$ cat src/rtl/tinyrisc_pkg.sv
// Shared TinyRISC definitions used by the forwarding unit:
// - opcodes
// - instruction field positions
// - forwarding select encodings
// - the per-stage decode record
package tinyrisc_pkg;

    // Opcodes
    localparam logic [4:0] OP_ADD  = 5'b00000;
    localparam logic [4:0] OP_SUB  = 5'b00001;
    localparam logic [4:0] OP_MUL  = 5'b00010;
    localparam logic [4:0] OP_DIV  = 5'b00011;
    localparam logic [4:0] OP_MOD  = 5'b00100;
    localparam logic [4:0] OP_CMP  = 5'b00101;
    localparam logic [4:0] OP_AND  = 5'b00110;
    localparam logic [4:0] OP_OR   = 5'b00111;
    localparam logic [4:0] OP_NOT  = 5'b01000;
    localparam logic [4:0] OP_MOV  = 5'b01001;
    localparam logic [4:0] OP_LSL  = 5'b01010;
    localparam logic [4:0] OP_LSR  = 5'b01011;
    localparam logic [4:0] OP_ASR  = 5'b01100;
    localparam logic [4:0] OP_NOP  = 5'b01101;
    localparam logic [4:0] OP_LD   = 5'b01110;
    localparam logic [4:0] OP_ST   = 5'b01111;
    localparam logic [4:0] OP_BEQ  = 5'b10000;
    localparam logic [4:0] OP_BGT  = 5'b10001;
    localparam logic [4:0] OP_B    = 5'b10010;
    localparam logic [4:0] OP_CALL = 5'b10011;
    localparam logic [4:0] OP_RET  = 5'b10100;

    // Field bit positions
    localparam int unsigned OPC_MSB = 31;
    localparam int unsigned OPC_LSB = 27;
    localparam int unsigned IMM_BIT = 26;
    localparam int unsigned RD_MSB  = 25;
    localparam int unsigned RD_LSB  = 22;
    localparam int unsigned RS1_MSB = 21;
    localparam int unsigned RS1_LSB = 18;
    localparam int unsigned RS2_MSB = 17;
    localparam int unsigned RS2_LSB = 14;

    // Return-address register written by call and read by ret
    localparam logic [3:0] RA_REG = 4'd15;

    // Forwarding select encodings for the EX operand muxes
    localparam logic [1:0] FWD_NONE = 2'b00;
    localparam logic [1:0] FWD_MA   = 2'b01;
    localparam logic [1:0] FWD_WB   = 2'b10;

    // Register usage of one instruction
    typedef struct packed {
        logic       is_writer;
        logic [3:0] dest;
        logic       reads_s1;
        logic [3:0] s1;
        logic       reads_s2;
        logic [3:0] s2;
    } fu_dec_t;

endpackage

$ cat src/rtl/fu_decode.sv
// Register-usage decoder for one pipeline stage.
// Reports whether the instruction writes a destination and which sources it reads.
// When FU_RA_FWD_EN is defined:
// - call writes r15
// - ret reads r15 as source-1
module fu_decode
    import tinyrisc_pkg::*;
(
    input  logic [31:0] instr_i,
    output fu_dec_t     dec_o
);

    logic [4:0] opcode;
    logic       imm;
    logic [3:0] rd;
    logic [3:0] rs1;
    logic [3:0] rs2;
    logic       unused_instr;

    assign opcode       = instr_i[OPC_MSB:OPC_LSB];
    assign imm          = instr_i[IMM_BIT];
    assign rd           = instr_i[RD_MSB:RD_LSB];
    assign rs1          = instr_i[RS1_MSB:RS1_LSB];
    assign rs2          = instr_i[RS2_MSB:RS2_LSB];
    assign unused_instr = ^instr_i[RS2_LSB-1:0];

    // Classify the opcode into writer / source-1 / source-2 usage
    always_comb begin
        dec_o = '0;
        dec_o.dest = rd;
        dec_o.s1   = rs1;
        dec_o.s2   = rs2;
        case (opcode)
            OP_ADD, OP_SUB, OP_MUL, OP_DIV, OP_MOD,
            OP_AND, OP_OR, OP_LSL, OP_LSR, OP_ASR: begin
                dec_o.is_writer = 1'b1;
                dec_o.reads_s1  = 1'b1;
                dec_o.reads_s2  = ~imm;
            end
            OP_CMP: begin
                dec_o.reads_s1 = 1'b1;
                dec_o.reads_s2 = ~imm;
            end
            OP_NOT, OP_MOV: begin
                dec_o.is_writer = 1'b1;
                dec_o.reads_s2  = ~imm;
            end
            OP_LD: begin
                dec_o.is_writer = 1'b1;
                dec_o.reads_s1  = 1'b1;
            end
            OP_ST: begin
                // Store data comes from the rd field
                dec_o.reads_s1 = 1'b1;
                dec_o.reads_s2 = 1'b1;
                dec_o.s2       = rd;
            end
`ifdef FU_RA_FWD_EN
            OP_CALL: begin
                dec_o.is_writer = 1'b1;
                dec_o.dest      = RA_REG;
            end
            OP_RET: begin
                dec_o.reads_s1 = 1'b1;
                dec_o.s1       = RA_REG;
            end
`endif
            default: begin
                // nop, branches and undefined opcodes touch no registers
            end
        endcase
    end

endmodule

$ cat src/rtl/forwarding_unit.sv
// Data-forwarding control for the 5-stage TinyRISC pipeline.
// - The OF, EX, MA and WB instructions are decoded.
// - Purely combinational mux selects route MA/WB results to earlier operands.
// - A saturating counter tracks cycles in which any forwarding occurs.
// Optional macro FU_RA_FWD_EN lets call/ret take part through r15.
module forwarding_unit
    import tinyrisc_pkg::*;
#(
    parameter int unsigned CNT_W = 16
) (
    input  logic             clk,
    input  logic             rst_n,
    input  logic [31:0]      instruction_OF,
    input  logic [31:0]      instruction_EX,
    input  logic [31:0]      instruction_MA,
    input  logic [31:0]      instruction_WB,
    output logic             WB_OF_rs1,
    output logic             WB_OF_rs2,
    output logic             WB_MA_rs2,
    output logic [1:0]       MAWB_EX_rs1,
    output logic [1:0]       MAWB_EX_rs2,
    output logic [CNT_W-1:0] fwd_count
);

    fu_dec_t dec_of;
    fu_dec_t dec_ex;
    fu_dec_t dec_ma;
    fu_dec_t dec_wb;

    logic              ma_is_ld;
    logic              ma_is_st;
    logic              any_fwd;
    logic [CNT_W-1:0]  fwd_count_d;
    logic [CNT_W-1:0]  fwd_count_q;
    logic              unused_dec;

    fu_decode u_dec_of (.instr_i(instruction_OF), .dec_o(dec_of));
    fu_decode u_dec_ex (.instr_i(instruction_EX), .dec_o(dec_ex));
    fu_decode u_dec_ma (.instr_i(instruction_MA), .dec_o(dec_ma));
    fu_decode u_dec_wb (.instr_i(instruction_WB), .dec_o(dec_wb));

    assign ma_is_ld = (instruction_MA[OPC_MSB:OPC_LSB] == OP_LD);
    assign ma_is_st = (instruction_MA[OPC_MSB:OPC_LSB] == OP_ST);

    // Decode fields that no forwarding path consumes
    assign unused_dec = ^{dec_of.is_writer, dec_of.dest, dec_ex.is_writer, dec_ex.dest,
                          dec_ma.reads_s1, dec_ma.s1, dec_wb.reads_s1, dec_wb.s1,
                          dec_wb.reads_s2, dec_wb.s2};

    // WB result forwarded into OF operands and into MA store data
    always_comb begin
        WB_OF_rs1 = dec_wb.is_writer && dec_of.reads_s1 && (dec_wb.dest == dec_of.s1);
        WB_OF_rs2 = dec_wb.is_writer && dec_of.reads_s2 && (dec_wb.dest == dec_of.s2);
        // For a store, decode reports the rd field as source-2
        WB_MA_rs2 = ma_is_st && dec_ma.reads_s2 && dec_wb.is_writer &&
                    (dec_wb.dest == dec_ma.s2);
    end

    // EX operand selects; MA beats WB, and a load in MA is left to the stall unit
    always_comb begin
        MAWB_EX_rs1 = FWD_NONE;
        MAWB_EX_rs2 = FWD_NONE;
        if (dec_ex.reads_s1) begin
            if (dec_ma.is_writer && !ma_is_ld && (dec_ma.dest == dec_ex.s1)) begin
                MAWB_EX_rs1 = FWD_MA;
            end else if (dec_wb.is_writer && (dec_wb.dest == dec_ex.s1)) begin
                MAWB_EX_rs1 = FWD_WB;
            end
        end
        if (dec_ex.reads_s2) begin
            if (dec_ma.is_writer && !ma_is_ld && (dec_ma.dest == dec_ex.s2)) begin
                MAWB_EX_rs2 = FWD_MA;
            end else if (dec_wb.is_writer && (dec_wb.dest == dec_ex.s2)) begin
                MAWB_EX_rs2 = FWD_WB;
            end
        end
    end

    // Next value of the saturating forwarding-activity counter
    always_comb begin
        any_fwd = WB_OF_rs1 || WB_OF_rs2 || WB_MA_rs2 ||
                  (MAWB_EX_rs1 != FWD_NONE) || (MAWB_EX_rs2 != FWD_NONE);
        fwd_count_d = fwd_count_q;
        if (any_fwd && !(&fwd_count_q)) begin
            fwd_count_d = fwd_count_q + {{(CNT_W-1){1'b0}}, 1'b1};
        end
    end

    // Counter state register
    always_ff @(posedge clk or negedge rst_n) begin
        if (!rst_n) begin
            fwd_count_q <= '0;
        end else begin
            fwd_count_q <= fwd_count_d;
        end
    end

    assign fwd_count = fwd_count_q;

endmodule

$ cat config.mk
export PLATFORM = ihp-sg13g2
export DESIGN_NAME = forwarding_unit
export DESIGN_NICKNAME = d
export VERILOG_FILES = /design/src/rtl/tinyrisc_pkg.sv /design/src/rtl/fu_decode.sv /design/src/rtl/forwarding_unit.sv
export SDC_FILE = /design/constraint.sdc
export NUM_CORES = 1
export LEC_CHECK = 0
export ABC_CLOCK_PERIOD_IN_PS = 2300
export BUFFER_PORTS_ARGS = -buffer_cell sg13g2_buf_4
export CAP_MARGIN = 10
export CORE_MARGIN = 22
export CORE_UTILIZATION = 41
export CTS_CLUSTER_SIZE = 5
export DETAILED_ROUTE_END_ITERATION = 8
export GPL_ROUTABILITY_DRIVEN = 0
export PLACE_DENSITY = 0.85
export SLEW_MARGIN = 20
export SYNTH_ARGS = -nofsm -noshare
export SYNTH_HDL_FRONTEND = slang
export SYNTH_SLANG_ARGS = --single-unit
$ cat constraint.sdc
create_clock -name clk -period 2.3 [get_ports clk]
set_input_delay 0.46 -clock clk [delete_from_list [all_inputs] [get_ports clk]]
set_output_delay 0.46 -clock clk [all_outputs]
set_load 0.05 [all_outputs]
==> impl_metrics.csv, run 1 <==
group,metric,value,unit
drt,wl_per_cell,26.44,um
sta,clock_skew,0.002906,ns
synthesis,syn_avg_cell_area,15.04,um2
global_route,grt_util_all_layers,6.200,%
drt,detail_route.vias_per_cell,5.794,
layout,fin_nets,404,
synthesis,netlist_instances,183,
worst_setup_path,path_max_fanout,4,
synthesis,muxShareOfSynthArea,7.910,%
synthesis,synthDistinctLibCells,31,
synthesis,yosys_warnings,1,
clocking,cts.path.max_buffers,2,
global_route,grt_pass1_wl,10830,um
layout,fillers,362,
synthesis,yosys-top-cells-area,"dfrbpq_1 (28%), xor2_1 (15%), mux2_1 (7.9%), a21oi_2 (5.8%), nand2_1 (3.7%)",
min_path,hold_class,"register to register",
clocking,worst_setup_hold_path_clk_slew,0.03,ns
synthesis,synth-compound-area-share,12.72,%
sta,fmax,466.1,MHz
synthesis,syn_area,2752,um2
clocking,cts_tree,"done",
layout,area_growth,44.50,%
sta,rsz0062_at_grt,"false",
global_route,antenna_found_initial,0,
power,combPwrFrac,30.2,%
floorplanning,die_h,125.9,um
floorplanning,num_rows,21,
sta,slew_violations,0,
floorplanning,die-area,15860,um2
power,switching_share,25.78,%
worst_setup_path,critical_path_required,1.84,ns
global_route,grt_max_degree,9,
power,internal_power,0.6302,mW
sta,worst_pin_slew,0.2548,ns
clocking,htreeDepth,2,
floorplanning,num_io_pins,153,
drt,via_count,1576,
synthesis,synth.yosys.seq_area_share,28.48,%
layout,drive_gt1_share,37.50,%
floorplanning,core,6477,um2
worst_setup_path,cp.arrival,1.69,ns
synthesis,synth_seq_cells,16,
worst_setup_path,crit_family,"simple AND/OR/NAND/NOR gates",
worst_setup_path,critPathKind,"input pin to primary output",
sta,hold-worst-slack,0.2892,ns
floorplanning,n_tap_cell,0,
sta,hold_violations,0,
worst_setup_path,worstPathCellList,"buf_4, nand4_1, buf_1, o21ai_1, a21oi_1, nand3b_1, nor4_2, nand2_2, inv_1, buf_4",
sta,final-setup-viol-count,0,
power,power.density,213.6,nW/um2
worst_setup_path,critPathCaptureType,"primary output",
power,sequentialPowerShare,53.4,%
synthesis,yosysTopAreaCellShare,28.48,%
sta,finalCriticalPeriod,2.146,ns
global_route,grt-ovfl-total,0,
sta,fin_setup_tns,0,ns
synthesis,synth-simple-area-share,27.09,%
sta,drv_fanout,0,
worst_setup_path,cp_slowest_cell,"nor4_2",
drt,initialDrtViolationCount,75,
power,clockPowerShare,16.5,%
worst_setup_path,crit_top_cell,"buf_4",
synthesis,synth_comb_area_leader,"simple AND/OR/NAND/NOR gates",
clocking,cts.sinks,16,
synthesis,syn_nets,313,
power,ir_drop,1.234,mV
job,drv_cap,0,
clocking,cts-root-buf,"buf_4",
synthesis,yosysMostFrequentCell,"xor2_1",
worst_setup_path,path_buf_inv,4,
sta,finalCritPeriodShare,93.29,%
place,portBuffers,78,
floorplanning,initial_core_util,42.49,%
synthesis,synth_common_cells,"xor2_1 (29), dfrbpq_1 (16), nand2_1 (14), mux2_1 (12), a21oi_2 (11)",
drt,ant_nets,0,
clocking,clk_latency,0.18,ns
sta,slew_headroom,89.84,%
synthesis,synth-xor-area-share,18.46,%
synthesis,synth_largest_area_cell,"dfrbpq_1",
drt,drt_pre_antenna_iters,4,
power,p_leak,183.6,nW
drt,drcViolationCount,0,
place,place_hpwl,6299,um
layout,regArea,783.8,um2
global_route,grt_pass1_vias,1555,
power,power_switching,0.2189,mW
worst_setup_path,cp-start-kind,"input pin",
synthesis,synth_ff_type,"dfrbpq_1",
clocking,numCtsBuffers,5,
layout,largest_reg_flops,16,
drt,routed_wl,7191,um
layout,multi_input_area,1854,um2
floorplanning,die_w,125.9,um
layout,n_antenna_cell,0,
clocking,holdBufCountCts,0,
worst_setup_path,max_stage_delay,0.18,ns
run_status,status,"complete, no violations",
-- what timing repair did --
item                                    in CTS  in global routing
endpoints found under the setup margin       0                  2
setup buffers                                0                  0
gates resized for setup                      0                  2
-- cells in the final DEF, fill, tap and decap left out, drive strengths merged --
master,count
nand4,7
xnor2,6
nand3b,4
or2,3
nand2b,6
mux2,12
a21oi,21
a221oi,2
or3,1
and4,2
buf,94
nor2,4
xor2,29
nand3,7
and3,6
nor4,8
nand2,15
and2,5
inv,9
a21o,2
o21ai,5
dfrbpq,16
or4,1
nor3,2
nor2b,5
-- cell type report --
| type | instances | share of cell area (%) |
|---|---|---|
| inverter | 9 | 1.232 |
| sequential | 16 | 19.71 |
| multi-input combinational | 153 | 46.62 |
| clock buffer | 5 | 1.825 |
| timing repair buffer | 89 | 30.61 |
-- layer usage --
layer | track usage (%) | vias up | routed length (um)
Metal1 | - | 839 | -
Metal2 | 18.25 | 697 | 4399
Metal3 | 7.904 | 40 | 2570
Metal4 | 0 | 0 | 221
Metal5 | 0 | - | 0
-- worst register-to-register path, delay by kind of cell (launching register included) --
family          cells  stage delay [ns]
simple gates        6             1.06
compound gates      1             0.04
flops               1             0.24
xor+xnor            1             0.11
buf+inv             1             0.20
-- path summary, 6_finish.rpt --
path / slack, ns / cells after the start / endpoint / startpoint
worst max-delay path: 0.15 / 10 / MAWB_EX_rs2[0] / instruction_EX[27]
worst min-delay path: 0.29 / 1 / fwd_count[7] / fwd_count[7]
min in group asynchronous: 0.46 / 1 / fwd_count[6] / rst_n
worst min register to register: 0.29 / 1 / fwd_count[7] / fwd_count[7]
worst max register to register: 0.53 / 9 / fwd_count[3] / fwd_count[0]
max in group asynchronous: 1.58 / 2 / fwd_count[7] / rst_n
-- power by group through the flow --
stage / Combinational, mW / Clock, mW / Sequential, mW
final: 0.256 / 0.140 / 0.453
after global placement: 0.251 / 0 / 0.457
after detailed placement: 0.255 / 0 / 0.457
after global routing: 0.272 / 0.155 / 0.457
after floorplan: 0.0779 / 0 / 0.509
after CTS: 0.256 / 0.144 / 0.453
-- cell families after synthesis --
family | count (synthesis)
simple gates | 76
xor+xnor | 35
mux | 12
buf+inv | 14
compound gates | 30
flops | 16
-- stage by stage --
step | instance area, um2 | worst slack, ns | utilization [%] | cells | power (mW)
3_5_place_dp | 3883 | 0.05439 | 59.94 | 267 | 0.7120
5_1_grt | 3977 | 0.003018 | 61.40 | 272 | 0.8832
6_report | 3977 | 0.1543 | 61.40 | 272 | 0.8493
3_3_place_gp | 3883 | 0.1320 | 59.94 | 267 | 0.7074
4_1_cts | 3955 | 0.1307 | 61.06 | 272 | 0.8528
2_1_floorplan | 2763 | 0.02195 | - | 183 | 0.5867
(Power assumes the default switching activity.)
==> run 2, diff against run 1 <==
--- a/config.mk
+++ b/config.mk
@@ -5,15 +5,15 @@
 export SDC_FILE = /design/constraint.sdc
 export NUM_CORES = 1
 export LEC_CHECK = 0
-export ABC_CLOCK_PERIOD_IN_PS = 2300
+export ABC_CLOCK_PERIOD_IN_PS = 2700
 export BUFFER_PORTS_ARGS = -buffer_cell sg13g2_buf_4
 export CAP_MARGIN = 10
 export CORE_MARGIN = 22
-export CORE_UTILIZATION = 41
+export CORE_UTILIZATION = 44
 export CTS_CLUSTER_SIZE = 5
 export DETAILED_ROUTE_END_ITERATION = 8
 export GPL_ROUTABILITY_DRIVEN = 0
-export PLACE_DENSITY = 0.85
+export PLACE_DENSITY = 0.9
 export SLEW_MARGIN = 20
 export SYNTH_ARGS = -nofsm -noshare
 export SYNTH_HDL_FRONTEND = slang
==> constraint.sdc (replaced) <==
create_clock -name clk -period 2.7 [get_ports clk]
set_input_delay 0.405 -clock clk [delete_from_list [all_inputs] [get_ports clk]]
set_output_delay 0.405 -clock clk [all_outputs]
set_load 0.05 [all_outputs]
==> run 2 against run 1 <==
Effect of this change:
- via count down 2.5%
- largest power group unchanged
- critical endpoint unchanged
- setup slack better by 0.23 ns
- sequential power is 14% lower
- global-route usage grew 0.47 points
- largest cell class unchanged
==> impl_metrics.csv, run 2 (synthesis results as in run 1) <==
group,metric,value,unit
place,dp_slack,0.3249,ns
layout,area_growth,42.58,%
layout,largest_reg_flops,16,
global_route,grt-ovfl-total,0,
worst_setup_path,critPathLaunch,"instruction_EX[27]",
layout,drive_gt1_share,35.56,%
sta,worst_pin_slew,0.2608,ns
floorplanning,die_w,123.1,um
floorplanning,num_rows,20,
sta,rsz0062_at_grt,"false",
worst_setup_path,critPathKind,"input pin to primary output",
global_route,use_metal3,8.969,%
sta,hold-worst-slack,0.2890,ns
drt,drcViolationCount,0,
min_path,hp-start,"fwd_count[5]",
clocking,holdBufCountCts,0,
global_route,grt_util_all_layers,6.670,%
drt,detail_route.vias_per_cell,5.693,
place,portBuffers,78,
drt,drt_pre_antenna_iters,4,
clocking,cts-root-buf,"buf_4",
power,p_leak,155.6,nW
floorplanning,core,5951,um2
clocking,clk_latency,0.18,ns
worst_setup_path,r2r-end,"fwd_count[2]",
worst_setup_path,critPathCaptureType,"primary output",
layout,fin_area,3925,um2
worst_setup_path,cp-start-kind,"input pin",
layout,fin_nets,402,
worst_setup_path,reg2reg_from,"fwd_count[0]",
sta,hold_violations,0,
worst_setup_path,path_max_fanout,8,
global_route,grt_pass1_vias,1596,
clocking,cts_tree,"done",
clocking,numCtsBuffers,5,
min_path,hold_class,"register to register",
run_status,status,"complete, no violations",
worst_setup_path,reg2reg_depth,10,
global_route,grt_pass1_wl,11300,um
layout,fillers,317,
sta,fmax,432.3,MHz
sta,finalCriticalPeriod,2.313,ns
floorplanning,initial_core_util,46.25,%
drt,initialDrtViolationCount,66,
global_route,antenna_found_initial,0,
power,ir_drop,1.112,mV
clocking,worst_setup_hold_path_clk_slew,0.04,ns
drt,wl_per_cell,26.90,um
drt,via_count,1537,
power,power.density,184.5,nW/um2
power,finalPower,0.7240,mW
layout,mostFrequentLayoutCell,"buf_4",
layout,n_antenna_cell,0,
place,postPlaceCellArea,3852,um2
job,drv_cap,0,
place,place_hpwl,6269,um
min_path,min_to,"fwd_count[5]",
floorplanning,die_h,123.1,um
sta,final-setup-viol-count,0,
sta,setup_ws,0.3866,ns
clocking,cts.path.max_buffers,2,
clocking,htreeDepth,2,
sta,slew_headroom,89.60,%
floorplanning,num_io_pins,153,
floorplanning,n_tap_cell,0,
worst_setup_path,rrSetupSlack,0.92,ns
sta,slew_violations,0,
layout,final_cell_mix,"buf_4 (83), xor2_1 (29), dfrbpq_1 (16)",
global_route,grt_max_degree,9,
drt,ant_nets,0,
worst_setup_path,critical_path_required,2.30,ns
clocking,cts_resized,0,
worst_setup_path,cp.arrival,1.91,ns
layout,regArea,783.8,um2
min_path,worstHoldPathCells,1,
global_route,gr-usage-metal2,19.01,%
global_route,grt.metal4_usage,0,%
sta,clock_skew,0.003321,ns
floorplanning,die-area,15150,um2
global_route,grt.busiest_layer,"Metal2",
sta,drv_fanout,0,
sta,fin_setup_tns,0,ns
drt,routed_wl,7263,um
clocking,cts.sinks,16,
clocking,post-cts-setup-buffer-count,0,
sta,finalCritPeriodShare,85.68,%
layout,multi_input_area,1822,um2
## run 2: cell count changes in the layout (fill, tap and decap cells not counted)
cell and delta:
buf_1 +1, buf_2 -3, nor4_2 -3, nor4_1 +3
## run 2: cell type report
| cell class | count | share of cell area (%) |
|---|---|---|
| multi-input combinational | 153 | 46.42 |
| timing repair buffer | 87 | 30.51 |
| sequential | 16 | 19.97 |
| clock buffer | 5 | 1.849 |
| inverter | 9 | 1.248 |
## run 2: worst max-delay path by stage
stage	end	slack, ns	depth (start not counted)
finish	MAWB_EX_rs2[0]	0.39	9
global route	MAWB_EX_rs2[0]	0.26	9
CTS	MAWB_EX_rs2[0]	0.41	9
detailed placement	fwd_count[3]	0.32	10
global placement	fwd_count[3]	0.35	10
floorplan	fwd_count[12]	0.42	9
## run 2: routing by layer
layer	wire length, um	part of all wire (%)
Metal3	2729	38
Metal4	138	1.9
Metal2	4395	61
Metal5	0	0
## run 2: worst max-delay path, stage by stage
cell and delay, ns:
buf_4 0.07, nand4_1 0.25, nor2_2 0.25, mux2_1 0.23
xor2_1 0.12, nor4_1 0.22, nand2_2 0.17, inv_1 0.06
buf_4 0.13
## run 2: per-stage QoR
| stage | instances | utilization (%) |
|---|---|---|
| after detailed placement | 265 | 64.73 |
| after global placement | 265 | 64.73 |
| final | 270 | 65.95 |
| after CTS | 270 | 65.95 |
| after global routing | 270 | 65.95 |
| after floorplan | 183 | - |
## run 2: report_power, final
group / internal [mW] / switching [mW]
registers: 0.362 / 0.0263
logic: 0.106 / 0.109
clock network: 0.0677 / 0.0523
